`src/rtl/xdma_pkg.sv`:
```
`default_nettype none
// ============================================================================
// Module  : xdma_pkg
// Brief   : Shared xdma types, constants and index-width helper.
// Revision: 1.0  initial release
// ============================================================================
package xdma_pkg;

   typedef enum logic [1:0] {
      DMX_IDLE = 2'd0,
      DMX_BUSY = 2'd1,
      DMX_DROP = 2'd2
   } xdma_demux_state_e;

   localparam int unsigned c_pkt_cnt_w = 16;

   // A single channel still needs a 1-bit index so the port never collapses.
   function automatic int unsigned dmx_idx_w(input int unsigned n);
      return (n > 1) ? $clog2(n) : 1;
   endfunction

endpackage
`default_nettype wire

```
`src/rtl/xdma_stream_demux_if.sv`:
```
`default_nettype none
// ============================================================================
// Module  : xdma_stream_demux_if
// Brief   : Inbound stream plus N-way outbound channel bundle for the demux.
// Revision: 1.0  initial release
// ============================================================================
interface xdma_stream_demux_if
   import xdma_pkg::*;
#(
   parameter int N      = 4,
   parameter int DATA_W = 64
);
   localparam int LOG_N_INP = dmx_idx_w(N);

   logic                 in_valid_i;
   logic                 in_ready_o;
   logic [DATA_W-1:0]    in_data_i;
   logic [LOG_N_INP-1:0] in_idx_i;
   logic                 in_last_i;
   logic [N-1:0]         out_valid_o;
   logic [N-1:0]         out_ready_i;
   logic [DATA_W-1:0]    out_data_o;
   logic                 out_last_o;

   // Master: upstream producer and downstream consumers as seen from outside.
   modport master (
      output in_valid_i, in_data_i, in_idx_i, in_last_i, out_ready_i,
      input  in_ready_o, out_valid_o, out_data_o, out_last_o
   );

   modport slave (
      input  in_valid_i, in_data_i, in_idx_i, in_last_i, out_ready_i,
      output in_ready_o, out_valid_o, out_data_o, out_last_o
   );

endinterface
`default_nettype wire

```
`src/rtl/xdma_stream_demux.sv`:
```
`default_nettype none
// ============================================================================
// Module  : xdma_stream_demux
// Brief   : Routes a packetised valid/ready stream to one of N channels,
//           destination locked per packet, single registered output slot.
// Revision: 1.0  initial release
// ============================================================================
module xdma_stream_demux
   import xdma_pkg::*;
#(
   parameter int N      = 4,
   parameter int DATA_W = 64
) (
   input  wire logic                   clk_i,
   input  wire logic                   rst_i,
   xdma_stream_demux_if.slave          bus,
   output logic                        err_o,
   output logic [c_pkt_cnt_w-1:0]      pkt_cnt_o
);

   localparam int LOG_N_INP = dmx_idx_w(N);
   localparam logic [LOG_N_INP:0] c_n = (LOG_N_INP+1)'(N);

   xdma_demux_state_e        r_state;
   logic [LOG_N_INP-1:0]     r_dest;
   logic                     r_slot_valid;
   logic [DATA_W-1:0]        r_slot_data;
   logic                     r_slot_last;
   logic [LOG_N_INP-1:0]     r_slot_dest;
   logic                     r_err;
   logic [c_pkt_cnt_w-1:0]   r_pkt_cnt;

   logic                     w_dest_ready;
   logic                     w_in_ready;
   logic                     w_accept;
   logic                     w_drain;
   logic                     w_idx_ok;
   logic [LOG_N_INP-1:0]     w_first_dest;

   // Only the slot's own channel may stall the input; other readies are ignored.
   always_comb begin
      w_dest_ready = 1'b0;
      for (int k = 0; k < N; k++) begin
         if (r_slot_dest == LOG_N_INP'(k)) begin
            w_dest_ready = bus.out_ready_i[k];
         end
      end
   end

   assign w_drain      = r_slot_valid && w_dest_ready;
   assign w_in_ready   = (r_state == DMX_DROP) || !r_slot_valid || w_dest_ready;
   assign w_accept     = bus.in_valid_i && w_in_ready;
   assign w_idx_ok     = (N == 1) ? 1'b1 : ({1'b0, bus.in_idx_i} < c_n);
   assign w_first_dest = (N == 1) ? '0 : bus.in_idx_i;

   always_ff @(posedge clk_i) begin
      if (rst_i) begin
         r_state      <= DMX_IDLE;
         r_dest       <= '0;
         r_slot_valid <= 1'b0;
         r_slot_data  <= '0;
         r_slot_last  <= 1'b0;
         r_slot_dest  <= '0;
         r_err        <= 1'b0;
         r_pkt_cnt    <= '0;
      end else begin
         r_err <= 1'b0;

         if (w_drain) begin
            r_slot_valid <= 1'b0;
            if (r_slot_last) begin
               r_pkt_cnt <= r_pkt_cnt + 1'b1;
            end
         end

         // A load in the same cycle as a drain overrides the clear above.
         case (r_state)
            DMX_IDLE: begin
               if (w_accept) begin
                  if (w_idx_ok) begin
                     r_dest       <= w_first_dest;
                     r_slot_valid <= 1'b1;
                     r_slot_data  <= bus.in_data_i;
                     r_slot_last  <= bus.in_last_i;
                     r_slot_dest  <= w_first_dest;
                     r_state      <= bus.in_last_i ? DMX_IDLE : DMX_BUSY;
                  end else begin
                     r_err   <= 1'b1;
                     r_state <= bus.in_last_i ? DMX_IDLE : DMX_DROP;
                  end
               end
            end
            DMX_BUSY: begin
               if (w_accept) begin
                  r_slot_valid <= 1'b1;
                  r_slot_data  <= bus.in_data_i;
                  r_slot_last  <= bus.in_last_i;
                  r_slot_dest  <= r_dest;
                  if (bus.in_last_i) begin
                     r_state <= DMX_IDLE;
                  end
               end
            end
            DMX_DROP: begin
               if (w_accept && bus.in_last_i) begin
                  r_state <= DMX_IDLE;
               end
            end
            default: begin
               r_state <= DMX_IDLE;
            end
         endcase
      end
   end

   for (genvar k = 0; k < N; k++) begin : g_out_valid
      assign bus.out_valid_o[k] = r_slot_valid && (r_slot_dest == LOG_N_INP'(k));
   end

   assign bus.in_ready_o = w_in_ready;
   assign bus.out_data_o = r_slot_data;
   assign bus.out_last_o = r_slot_last;
   assign err_o          = r_err;
   assign pkt_cnt_o      = r_pkt_cnt;

endmodule
`default_nettype wire

```
`src/flat_wrapper.sv`:
```
// flat-port wrapper written by rule: the top's interface ports become plain ports
module xdma_stream_demux_flat import xdma_pkg::*;
#(
   parameter int N      = 4,
   parameter int DATA_W = 64
)
  (clk_i, rst_i, err_o, pkt_cnt_o, bus_in_valid_i, bus_in_data_i, bus_in_idx_i, bus_in_last_i, bus_out_ready_i, bus_in_ready_o, bus_out_valid_o, bus_out_data_o, bus_out_last_o);
  xdma_stream_demux_if #(.N(N), .DATA_W(DATA_W)) bus_i ();
  input  wire logic clk_i;
  input  wire logic rst_i;
  output logic err_o;
  output logic [c_pkt_cnt_w-1:0] pkt_cnt_o;
  input wire logic [$bits(bus_i.in_valid_i)-1:0] bus_in_valid_i;
  input wire logic [$bits(bus_i.in_data_i)-1:0] bus_in_data_i;
  input wire logic [$bits(bus_i.in_idx_i)-1:0] bus_in_idx_i;
  input wire logic [$bits(bus_i.in_last_i)-1:0] bus_in_last_i;
  input wire logic [$bits(bus_i.out_ready_i)-1:0] bus_out_ready_i;
  output wire logic [$bits(bus_i.in_ready_o)-1:0] bus_in_ready_o;
  output wire logic [$bits(bus_i.out_valid_o)-1:0] bus_out_valid_o;
  output wire logic [$bits(bus_i.out_data_o)-1:0] bus_out_data_o;
  output wire logic [$bits(bus_i.out_last_o)-1:0] bus_out_last_o;
  assign bus_i.in_valid_i = bus_in_valid_i;
  assign bus_i.in_data_i = bus_in_data_i;
  assign bus_i.in_idx_i = bus_in_idx_i;
  assign bus_i.in_last_i = bus_in_last_i;
  assign bus_i.out_ready_i = bus_out_ready_i;
  assign bus_in_ready_o = bus_i.in_ready_o;
  assign bus_out_valid_o = bus_i.out_valid_o;
  assign bus_out_data_o = bus_i.out_data_o;
  assign bus_out_last_o = bus_i.out_last_o;
  xdma_stream_demux #(.N(N), .DATA_W(DATA_W)) u_core (.clk_i(clk_i), .rst_i(rst_i), .bus(bus_i), .err_o(err_o), .pkt_cnt_o(pkt_cnt_o));
endmodule
```
`config.mk`:
```
export PLATFORM = ihp-sg13g2
export DESIGN_NAME = xdma_stream_demux_flat
export DESIGN_NICKNAME = d
export VERILOG_FILES = /design/src/rtl/xdma_pkg.sv /design/src/rtl/xdma_stream_demux_if.sv /design/src/rtl/xdma_stream_demux.sv /design/src/flat_wrapper.sv
export SDC_FILE = /design/constraint.sdc
export NUM_CORES = 1
export LEC_CHECK = 0
export BUFFER_PORTS_ARGS = -buffer_cell sg13g2_buf_2
export CORE_MARGIN = 35
export CORE_UTILIZATION = 30
export DETAILED_ROUTE_END_ITERATION = 10
export HOLD_SLACK_MARGIN = 0.12
export PLACE_DENSITY_LB_ADDON = 0.2
export SETUP_SLACK_MARGIN = 0.05
export SLEW_MARGIN = 10
export SYNTH_ARGS = -nofsm -noshare
export SYNTH_HDL_FRONTEND = slang
export SYNTH_SLANG_ARGS = --single-unit
```
`constraint.sdc`:
```
create_clock -name clk_i -period 1.1 [get_ports clk_i]
set_input_delay 0.055 -clock clk_i [delete_from_list [all_inputs] [get_ports clk_i]]
set_output_delay 0.055 -clock clk_i [all_outputs]
set_load 0.01 [all_outputs]
```
==> summary.txt, run 1 <==
Status: finished, violations left
Violated checks: max-fanout violations, negative setup slack
CP startpoint kind: flop
CTS Buf Count: 17
HPWL after detailed placement: 16600 um
Post-synth top area cell: dfrbpq_1
Reg-to-reg endpoint: u_core.r_dest[0]
Vias in the first global route: 3983
Clk root buf: buf_8
Hold WC Path Type: flop to flop
Internal: 7410 uW
Fmax: 0.808 GHz
Leakage: 0.873 uW
Tot GR Track Use: 5.24%
Tap Count: 0
RD Place Congestion: 0.564
Worst Hold End: u_core.r_dest[1]
Fillers: 1354
Metal4 wire length: 263 um
CTS tree: built
Post-synthesis xor/xnor area fraction: 0%
FF-to-FF setup slack: -0.14 ns
Pins over their fanout limit: 1
Die height: 230 um
GR Overflow Total: 0
Max Cap Violations: 0
Largest net degree at the start of global routing: 17
Area growth from synthesis to layout: 64.6%
Largest family of logic cells by synthesized area: multiplexers
Number of setup violations in the final report: 84
YS warnings: 1
Final Max Tran Viols: 0
Worst EP arrival: 1.40 ns
Final Skew: 0.00422 ns
Clk slew on worst S/H paths: 0.03 ns
Initial antenna violation count: 0
Switching part of the total: 16.4%
Required @ worst endpoint: 1.27 ns
Logic gate share of total power: 12.4%
Net load switching power: 1460 uW
Number of diodes: 0
H-tree depth: 4
Pwr Total: 8870 uW
Starting Density: 31.0%
Compound-Gate Fraction of Synth Area: 3.02%
Headroom to the max-slew limit: 91.8%
Clock latency on the worst-skew pair: 0.30 ns
Synth area leaders: dfrbpq_1, mux2_1, nor2b_1, buf_8, mux2_2
Metal3 wire len: 8570 um
Pwr dens: 701 nW/um2
WHS Path Cells: 2
First-pass GRT wire length: 30000 um
Final Hold Viols: 0
Main synth FF type: dfrbpq_1
R2R depth: 9
Distinct cell type count after synthesis: 26
Final instance area: 12700 um2
CP Capture Type: flop
ANT nets after route: 0
Post-Place Cell Area: 10200 um2
Post-route Metal2 wirelength: 12200 um
Setup_tns: -6.55 ns
Port Buf Inserts: 159
Tcrit/Tclk final: 113%
Synth Instances: 368
RSZ-0062 raised after global routing: true
Cell area after synthesis: 7690 um2
Setup CP Type: flop to flop
Most frequent cell after synthesis: dfrbpq_1
I/O pin total: 161
Row count: 41
Die width: 230 um
Synth top cells by count: dfrbpq_1, nor2b_1, mux2_1
1st-pass router iterations: 4
Worst slew pin tran: 0.206 ns
Sink Count: 87
Share of layout cells above drive strength 1: 32.0%
Core Util, Final: 51.1%
Simple-gate share of the synthesized area: 15.9%
Mux cell area share after synthesis: 20.3%
Vias: 3598
Worst-path fanout max: 7
R2r startpoint: u_core.r_slot_dest[0]
Worst hold slack: 0.302 ns
Routed WL: 21100 um
VDD IR max: 9990 uV
Drt wl/cell: 27.6 um
Final net count: 830
Sequential power share: 51.3%
Synth top area share: 55.4%
Post-Syn Area per Cell: 20.9 um2
Clock share of power: 36.3%
Drc violations: 0
Die area: 52900 um2
Setup slack after layout: -0.138 ns
DR vias/cell: 4.72
Core ar.: 24800 um2
Min-delay src: u_core.r_dest[1]
CTS max path bufs: 2
Detailed router's first-iteration violation count: 133
Final worst path period need: 1.24 ns
Synthesized flop and latch total: 87
Sequential-to-total area share from yosys stat: 55.4%
-- routing by layer --
| layer | up-vias | global-route usage [%] | part of all wire, % |
|---|---|---|---|
| Metal1 | 2021 | - | - |
| Metal2 | 1557 | 13.4 | 58 |
| Metal3 | 20 | 7.89 | 41 |
| Metal4 | 0 | 0.255 | 1.2 |
| Metal5 | - | 0 | 0 |
-- metrics by stage --
stage,worst slack (ns),std cells
2_1_floorplan,-0.0749,454
4_1_cts,-0.121,761
5_1_grt,-0.195,763
3_5_place_dp,-0.234,657
6_report,-0.138,763
3_3_place_gp,-0.202,657
-- layout make-up --
type | instances | area [um2] | share of cell area [%]
inverter | 8 | 43.5 | 0.344
timing repair buffer | 311 | 3780 | 29.9
clock buffer | 17 | 749 | 5.92
sequential | 87 | 4270 | 33.7
multi-input combinational | 243 | 3120 | 24.7
tie | 88 | 639 | 5.05
clock inverter | 9 | 49.0 | 0.387
-- kinds of logic after synthesis --
logic type	after synthesis
other	2
AO/OA/AOI/OAI	25
AND/OR/NAND/NOR	134
multiplexers	84
buffers and inverters	36
flip-flops	87
-- critical path, stage by stage (launching register included) --
cell and delay (ns):
dfrbpq_2 0.20, mux4_1 0.23, o21ai_1 0.09, buf_2 0.12, buf_16 0.10, buf_2 0.08
buf_8 0.07, buf_2 0.08, o21ai_1 0.06, a21oi_1 0.08
-- power groups by stage --
stage	registers [uW]	logic (uW)	clock network (uW)
final	4550	1100	3220
after global routing	4560	1190	3440
after CTS	4550	1080	3310
after detailed placement	4580	830	0
after global placement	4580	821	0
after floorplan	4600	490	0
-- sequential cells by signal, summed over array words and instances, names as in the netlist --
signal,cells
u_core.bus.out_last_o,1
u_core.r_slot_dest,2
u_core.r_state,1
u_core.r_slot_valid,1
u_core.r_dest,2
u_core.pkt_cnt_o,16
u_core.bus.out_data_o,64
-- layout by cell type, fill, tap and decap left out, types with 6 or more instances in the layout --
cell type	instances
buf_8	14
buf_2	167
buf_1	47
tiehi	87
nor2_1	16
dfrbpq_1	84
a21oi_2	13
nor2b_1	81
nand4_1	10
mux2_1	74
mux2_2	9
inv_1	17
buf_4	6
and2_1	6
dlygate4sd3_1	69
buf_16	25
-- how the worst max path moves through the flow --
stage	startpoint	to	slack [ns]	cells after the start
global placement	u_core.r_slot_dest[0]	u_core.bus.out_data_o[22]	-0.20	6
global route	u_core.r_slot_dest[0]	u_core.r_dest[0]	-0.19	9
floorplan	u_core.r_slot_dest[0]	u_core.bus.out_last_o	-0.07	7
CTS	u_core.r_slot_dest[0]	u_core.bus.out_last_o	-0.12	7
detailed placement	u_core.r_slot_dest[0]	u_core.bus.out_data_o[24]	-0.23	6
finish	u_core.r_slot_dest[0]	u_core.r_dest[0]	-0.14	9
-- timing repair --
action / CTS / global route
hold buffers: 69 / 0
gates resized for setup: 45 / 13
endpoints found under the hold margin: 75 / 0
setup buffers: 9 / 2
gates cloned: 0 / 0
pin swaps: 11 / 1
setup endpoints to repair: 89 / 90
(Power assumes the default switching activity.)
==> inputs of run 2 (changes only) <==
Settings changed: CAP_MARGIN set to 40, CORE_ASPECT_RATIO set to 1.1.
==> run 2 against run 1 <==
The run still ends with max-fanout violations, negative setup slack unresolved. First-iteration DRC count decreased by 23%. Worst setup slack improved by 0.014 ns. Non-clock buffer count increased by 4. Maximum frequency increased by 1.2%. Flip-flop and latch count unchanged. Critical path type unchanged. Critical endpoint is now u_core.bus.out_data_o[55]. Largest power group unchanged. Highest routed layer unchanged.
==> summary.txt, run 2 (same netlist as run 1, synthesis figures left out) <==
Sink Count: 87 (unchanged)
Initial antenna violation count: 0 (unchanged)
Final worst path period need: 1.22 ns (was 1.24 ns)
I/O pin total: 161 (unchanged)
RD Place Congestion: 0.561 (was 0.564)
Post-Place Cell Area: 10300 um2 (was 10200 um2)
Number of setup violations in the final report: 85 (was 84)
Pwr dens: 695 nW/um2 (was 701 nW/um2)
Worst-path fanout max: 8 (was 7)
CTS max path bufs: 2 (unchanged)
Family with the most delay on the worst path: multiplexers (was buffers and inverters)
Die height: 238 um (was 230 um)
Setup CP Type: flop to flop (unchanged)
CP Capture Type: flop (unchanged)
Max reg flops: 64 (unchanged)
Core ar.: 24700 um2 (was 24800 um2)
CP Depth: 7 (was 9)
Status: finished, violations left (unchanged)
Die area: 53000 um2 (was 52900 um2)
Tap Count: 0 (unchanged)
Sequential power share: 51.1% (was 51.3%)
Clk root buf: buf_8 (unchanged)
Clk slew on worst S/H paths: 0.03 ns (about the same)
Die width: 223 um (was 230 um)
Vias in the first global route: 3907 (was 3983)
Net load switching power: 1450 uW (was 1460 uW)
Starting Density: 31.1% (was 31.0%)
Tot GR Track Use: 5.15% (was 5.24%)
GR Overflow Total: 0 (unchanged)
Headroom to the max-slew limit: 93.1% (was 91.8%)
Switching part of the total: 16.3% (was 16.4%)
CTS Buf Count: 17 (unchanged)
Final Hold Viols: 0 (unchanged)
RSZ-0062 raised after global routing: true (unchanged)
Final net count: 834 (was 830)
Final instance area: 12800 um2 (was 12700 um2)
Logic gate share of total power: 12.8% (was 12.4%)
Max stage delay on crit path: 0.24 ns (was 0.23 ns)
FF-to-FF setup slack: -0.12 ns (was -0.14 ns)
DR vias/cell: 4.64 (was 4.72)
Internal: 7450 uW (was 7410 uW)
Share of layout cells above drive strength 1: 32.7% (was 32.0%)
Worst slew pin tran: 0.172 ns (was 0.206 ns)
Port Buf Inserts: 159 (unchanged)
Worst hold slack: 0.196 ns (was 0.302 ns)
Violated checks: max-fanout violations, negative setup slack (unchanged)
Most common cell after layout, fill and taps aside: buf_2 (unchanged)
ANT nets after route: 0 (unchanged)
Detailed router's first-iteration violation count: 102 (was 133)
Required @ worst endpoint: 1.28 ns (was 1.27 ns)
Pins over their fanout limit: 1 (unchanged)
Final Skew: 0.00471 ns (was 0.00422 ns)
HPWL after detailed placement: 16400 um (was 16600 um)
CTS tree: built (unchanged)
Tcrit/Tclk final: 111% (was 113%)
Clock share of power: 36.1% (was 36.3%)
Critical path cell sequence: mux4_1, o21ai_1, buf_2, buf_8, buf_1, mux2_2, nor2b_1 (was mux4_1, o21ai_1, buf_2, buf_16, buf_2, buf_8, buf_2, o21ai_1, a21oi_1)
CP startpoint kind: flop (unchanged)
First-pass GRT wire length: 29800 um (was 30000 um)
Area growth from synthesis to layout: 66.5% (was 64.6%)
Final Max Tran Viols: 0 (unchanged)
Hold WC Path Type: input port to flop (was flop to flop)
Vias: 3558 (was 3598)
Drc violations: 0 (unchanged)
CP max-delay cell: mux4_1 (unchanged)
Fmax: 0.817 GHz (was 0.808 GHz)
H-tree depth: 4 (unchanged)
Routed WL: 20500 um (was 21100 um)
VDD IR max: 6130 uV (was 9990 uV)
WHS Path Cells: 4 (was 2)
Worst EP arrival: 1.40 ns (about the same)
Number of diodes: 0 (unchanged)
Bufs and invs on worst path: 3 (was 5)
Setup slack after layout: -0.123 ns (was -0.138 ns)
Largest net degree at the start of global routing: 17 (unchanged)
Most frequent cells in the layout: buf_2, tiehi, dfrbpq_1 (unchanged)
Max Cap Violations: 0 (unchanged)
Leakage: 0.857 uW (was 0.873 uW)
Clock latency on the worst-skew pair: 0.30 ns (about the same)
R2R depth: 7 (was 9)
Row count: 43 (was 41)
Drt wl/cell: 26.7 um (was 27.6 um)
Fillers: 1395 (was 1354)
1st-pass router iterations: 4 (unchanged)
## run 2: timing repair
action                                 4_1_cts  5_1_grt
setup endpoints to repair                   91       90
hold buffers                                69        0
gates resized for setup                     24       27
pin swaps                                    6        6
setup buffers                                6        8
endpoints found under the hold margin       71        0
## run 2: power by group through the flow
| stage | Combinational (uW) | Clock (uW) | Sequential [uW] |
|---|---|---|---|
| 3_5_place_dp | 854 | 0 | 4590 |
| 6_report | 1140 | 3210 | 4550 |
| 5_1_grt | 1230 | 3430 | 4560 |
| 2_1_floorplan | 490 | 0 | 4600 |
| 3_3_place_gp | 847 | 0 | 4580 |
| 4_1_cts | 1090 | 3300 | 4550 |
## run 2: final cells by class
class | count | area, um2 | share of cell area [%]
Multi-Input combinational cell | 243 | 3140 | 24.6
Clock buffer | 17 | 749 | 5.85
Tie cell | 88 | 639 | 4.99
Sequential cell | 87 | 4270 | 33.3
Inverter | 8 | 43.5 | 0.340
Clock inverter | 9 | 49.0 | 0.383
Timing Repair Buffer | 315 | 3910 | 30.5
## run 2: routing by layer
metal | vias to the layer above | global-route usage, % | wire length, um
Metal2 | 1513 | 13.5 | 12000
Metal3 | 20 | 7.62 | 8370
Metal1 | 2025 | - | -
Metal4 | 0 | 0 | 64
Metal5 | - | 0 | 0
## run 2: path summary, 6_finish.rpt
check | from | endpoint
worst min register to register | u_core.r_dest[1] | u_core.r_dest[1]
worst max-delay path | u_core.r_slot_dest[0] | u_core.bus.out_data_o[55]
worst min-delay path | bus_out_ready_i[1] | u_core.r_slot_valid
worst max register to register | u_core.r_slot_dest[0] | u_core.bus.out_data_o[55]
## run 2: per-stage QoR
step	util, %	setup slack (ns)	setup TNS [ns]	cells	total power [uW]
finish	51.8	-0.123	-7.95	767	8900
global route	51.8	-0.214	-15.25	767	9220
CTS	50.6	-0.121	-7.93	759	8940
detailed placement	41.5	-0.150	-8.65	658	5440
global placement	41.5	-0.134	-7.63	658	5430
floorplan	-	-0.0749	-4.31	454	5090
## run 2: tightest hold or removal path: cells and delay by family
family,cells,cell delay [ns]
mux,1,0.17
buf+inv,1,0.06
compound gates,1,0.06
simple gates,1,0.11
==> inputs of run 3 (changes only) <==
Settings changed: SETUP_SLACK_MARGIN 0.05 to unset.
==> run 3 against run 2 <==
The run still ends with max-fanout violations, negative setup slack unresolved. Non-clock buffer count is 16 lower. Maximum frequency grew 0.56%. Utilization fell by 1.3 points. Critical path depth did not move. Worst hold slack better by 0.078 ns. Global-route usage barely moved. Routed wire length down 0.66%. Final cell count decreased by 2.1%. Sequential share of layout area rose by 0.83 points. Die area unchanged. Combinational power shrank 5%. Worst setup slack improved by 0.0068 ns. Critical path type unchanged. Largest cell class unchanged. Largest power group unchanged.
==> summary.txt, run 3 (same netlist as run 1, synthesis figures left out) <==
Status: finished, violations left (unchanged)
Violated checks: max-fanout violations, negative setup slack (unchanged)
Tcrit/Tclk final: 111% (about the same)
DR vias/cell: 4.70 (was 4.64)
Area growth from synthesis to layout: 62.3% (was 66.5%)
Max Cap Violations: 0 (unchanged)
Clk root buf: buf_8 (unchanged)
CP Capture Type: flop (unchanged)
Detailed router's first-iteration violation count: 137 (was 102)
Drt wl/cell: 27.1 um (was 26.7 um)
Vias in the first global route: 3808 (was 3907)
Most frequent cells in the layout: buf_2, tiehi, dfrbpq_1 (unchanged)
Number of diodes: 0 (unchanged)
Most used cell, CP: buf_16
Max stage delay on crit path: 0.24 ns (about the same)
Pwr Total: 8840 uW (was 8900 uW)
Setup_tns: -6.76 ns (was -7.95 ns)
Hold WC Path Type: input port to flop (unchanged)
Final Hold Viols: 0 (unchanged)
CTS tree: built (unchanged)
Routed WL: 20300 um (was 20500 um)
CP max-delay cell: mux4_1 (unchanged)
Tap Count: 0 (unchanged)
Setup slack after layout: -0.117 ns (was -0.123 ns)
Starting Density: 31.1% (unchanged)
Max reg flops: 64 (unchanged)
Port Buf Inserts: 159 (unchanged)
Drc violations: 0 (unchanged)
Share of layout cells above drive strength 1: 31.3% (was 32.7%)
RSZ-0062 raised after global routing: true (unchanged)
CTS Buf Count: 17 (unchanged)
1st-pass router iterations: 4 (unchanged)
Final net count: 818 (was 834)
Metal3 wire len: 8280 um (was 8370 um)
H-tree depth: 4 (unchanged)
Clock latency on the worst-skew pair: 0.31 ns (was 0.30 ns)
Die height: 238 um (unchanged)
VDD IR max: 10300 uV (was 6130 uV)
Sink Count: 87 (unchanged)
Setup CP Type: flop to flop (unchanged)
HPWL after detailed placement: 16000 um (was 16400 um)
Metal4 wire length: 101 um (was 64 um)
Die area: 53000 um2 (unchanged)
ANT nets after route: 0 (unchanged)
Vias: 3528 (was 3558)
Fillers: 1357 (was 1395)
Critical path cell sequence: mux4_1, o21ai_1, buf_8, buf_16, buf_16, mux2_2, nor2b_1 (was mux4_1, o21ai_1, buf_2, buf_8, buf_1, mux2_2, nor2b_1)
Post-route Metal2 wirelength: 11900 um (was 12000 um)
RD Place Congestion: 0.560 (was 0.561)
Fmax: 0.822 GHz (was 0.817 GHz)
Headroom to the max-slew limit: 92.9% (was 93.1%)
Family with the most delay on the worst path: multiplexers (unchanged)
I/O pin total: 161 (unchanged)
Row count: 43 (unchanged)
GR Overflow Total: 0 (unchanged)
Most common cell after layout, fill and taps aside: buf_2 (unchanged)
Leakage: 0.880 uW (was 0.857 uW)
Largest net degree at the start of global routing: 17 (unchanged)
FF-to-FF setup slack: -0.12 ns (about the same)
Worst-path fanout max: 8 (unchanged)
Pins over their fanout limit: 1 (unchanged)
CTS max path bufs: 2 (unchanged)
Final worst path period need: 1.22 ns (about the same)
Tot GR Track Use: 5.15% (about the same)
CP startpoint kind: flop (unchanged)
Pwr dens: 708 nW/um2 (was 695 nW/um2)
Final Skew: 0.0167 ns (was 0.00471 ns)
Worst slew pin tran: 0.178 ns (was 0.172 ns)
Core ar.: 24700 um2 (unchanged)
First-pass GRT wire length: 29400 um (was 29800 um)
Required @ worst endpoint: 1.28 ns (about the same)
Number of setup violations in the final report: 81 (was 85)
Final Max Tran Viols: 0 (unchanged)
Initial antenna violation count: 0 (unchanged)
Die width: 223 um (unchanged)
Bufs and invs on worst path: 3 (unchanged)
Worst EP arrival: 1.39 ns (was 1.40 ns)
Clk slew on worst S/H paths: 0.03 ns (about the same)
==> run 3: cell types whose count changed in the layout (fill, tap and decap cells not counted), moves of 4 or more <==
cell / previous run / this run
buf_1: 49 / 39
buf_16: 27 / 23
nor2b_1: 79 / 83
nor2b_2: 5 / 1
==> run 3: final cells by class <==
| class | count | area, um2 | area share [%] |
|---|---|---|---|
| sequential | 87 | 4260 | 34.2 |
| timing repair buffer | 299 | 3630 | 29.0 |
| multi-input combinational | 243 | 3110 | 24.9 |
| clock buffer | 17 | 749 | 6.00 |
| tie | 88 | 639 | 5.12 |
| clock inverter | 9 | 49.0 | 0.393 |
| inverter | 8 | 43.5 | 0.349 |
==> run 3: path summary, 6_finish.rpt <==
path,from,to,cells past startpoint
max,u_core.r_slot_dest[0],u_core.bus.out_data_o[54],7
min,bus_out_ready_i[3],u_core.pkt_cnt_o[0],6
max reg2reg,u_core.r_slot_dest[0],u_core.bus.out_data_o[54],7
min reg2reg,u_core.r_dest[1],u_core.r_dest[1],2
==> run 3: worst min-delay path, delay by kind of cell <==
kind                   cells  cell delay [ns]
multiplexers               1             0.10
buffers and inverters      2             0.16
AO/OA/AOI/OAI              3             0.22
==> run 3: repair_timing <==
item | in CTS | in global routing
resized for setup | 28 | 13
pin swaps | 4 | 2
hold endpoints to repair | 72 | 0
setup buffers | 6 | 4
setup endpoints to repair | 84 | 89
hold buffers | 69 | 0
==> run 3: layer usage <==
metal	global-route usage (%)	vias up	part of all wire, %
Metal3	7.61	18	41
Metal4	0	2	0.50
Metal1	-	1999	-
Metal5	0	-	0.030
Metal2	13.5	1509	59
==> run 3: where the power goes <==
group,internal (uW),total (uW),switching [uW]
sequential,4490,4550,61.5
combinational,710,1080,366
clock,2200,3210,1010
total,7400,8840,1440
==> run 3: through the flow <==
stage               worst slack, ns  instances  area, um2  util (%)  hold slack (ns)
global placement             -0.125        646      10200      41.1            0.246
detailed placement           -0.151        646      10200      41.1            0.253
finish                       -0.117        751      12500      50.5            0.274
floorplan                   -0.0749        454       8340         -            0.158
CTS                          -0.122        747      12400      50.0            0.237
global route                 -0.180        751      12500      50.5            0.296
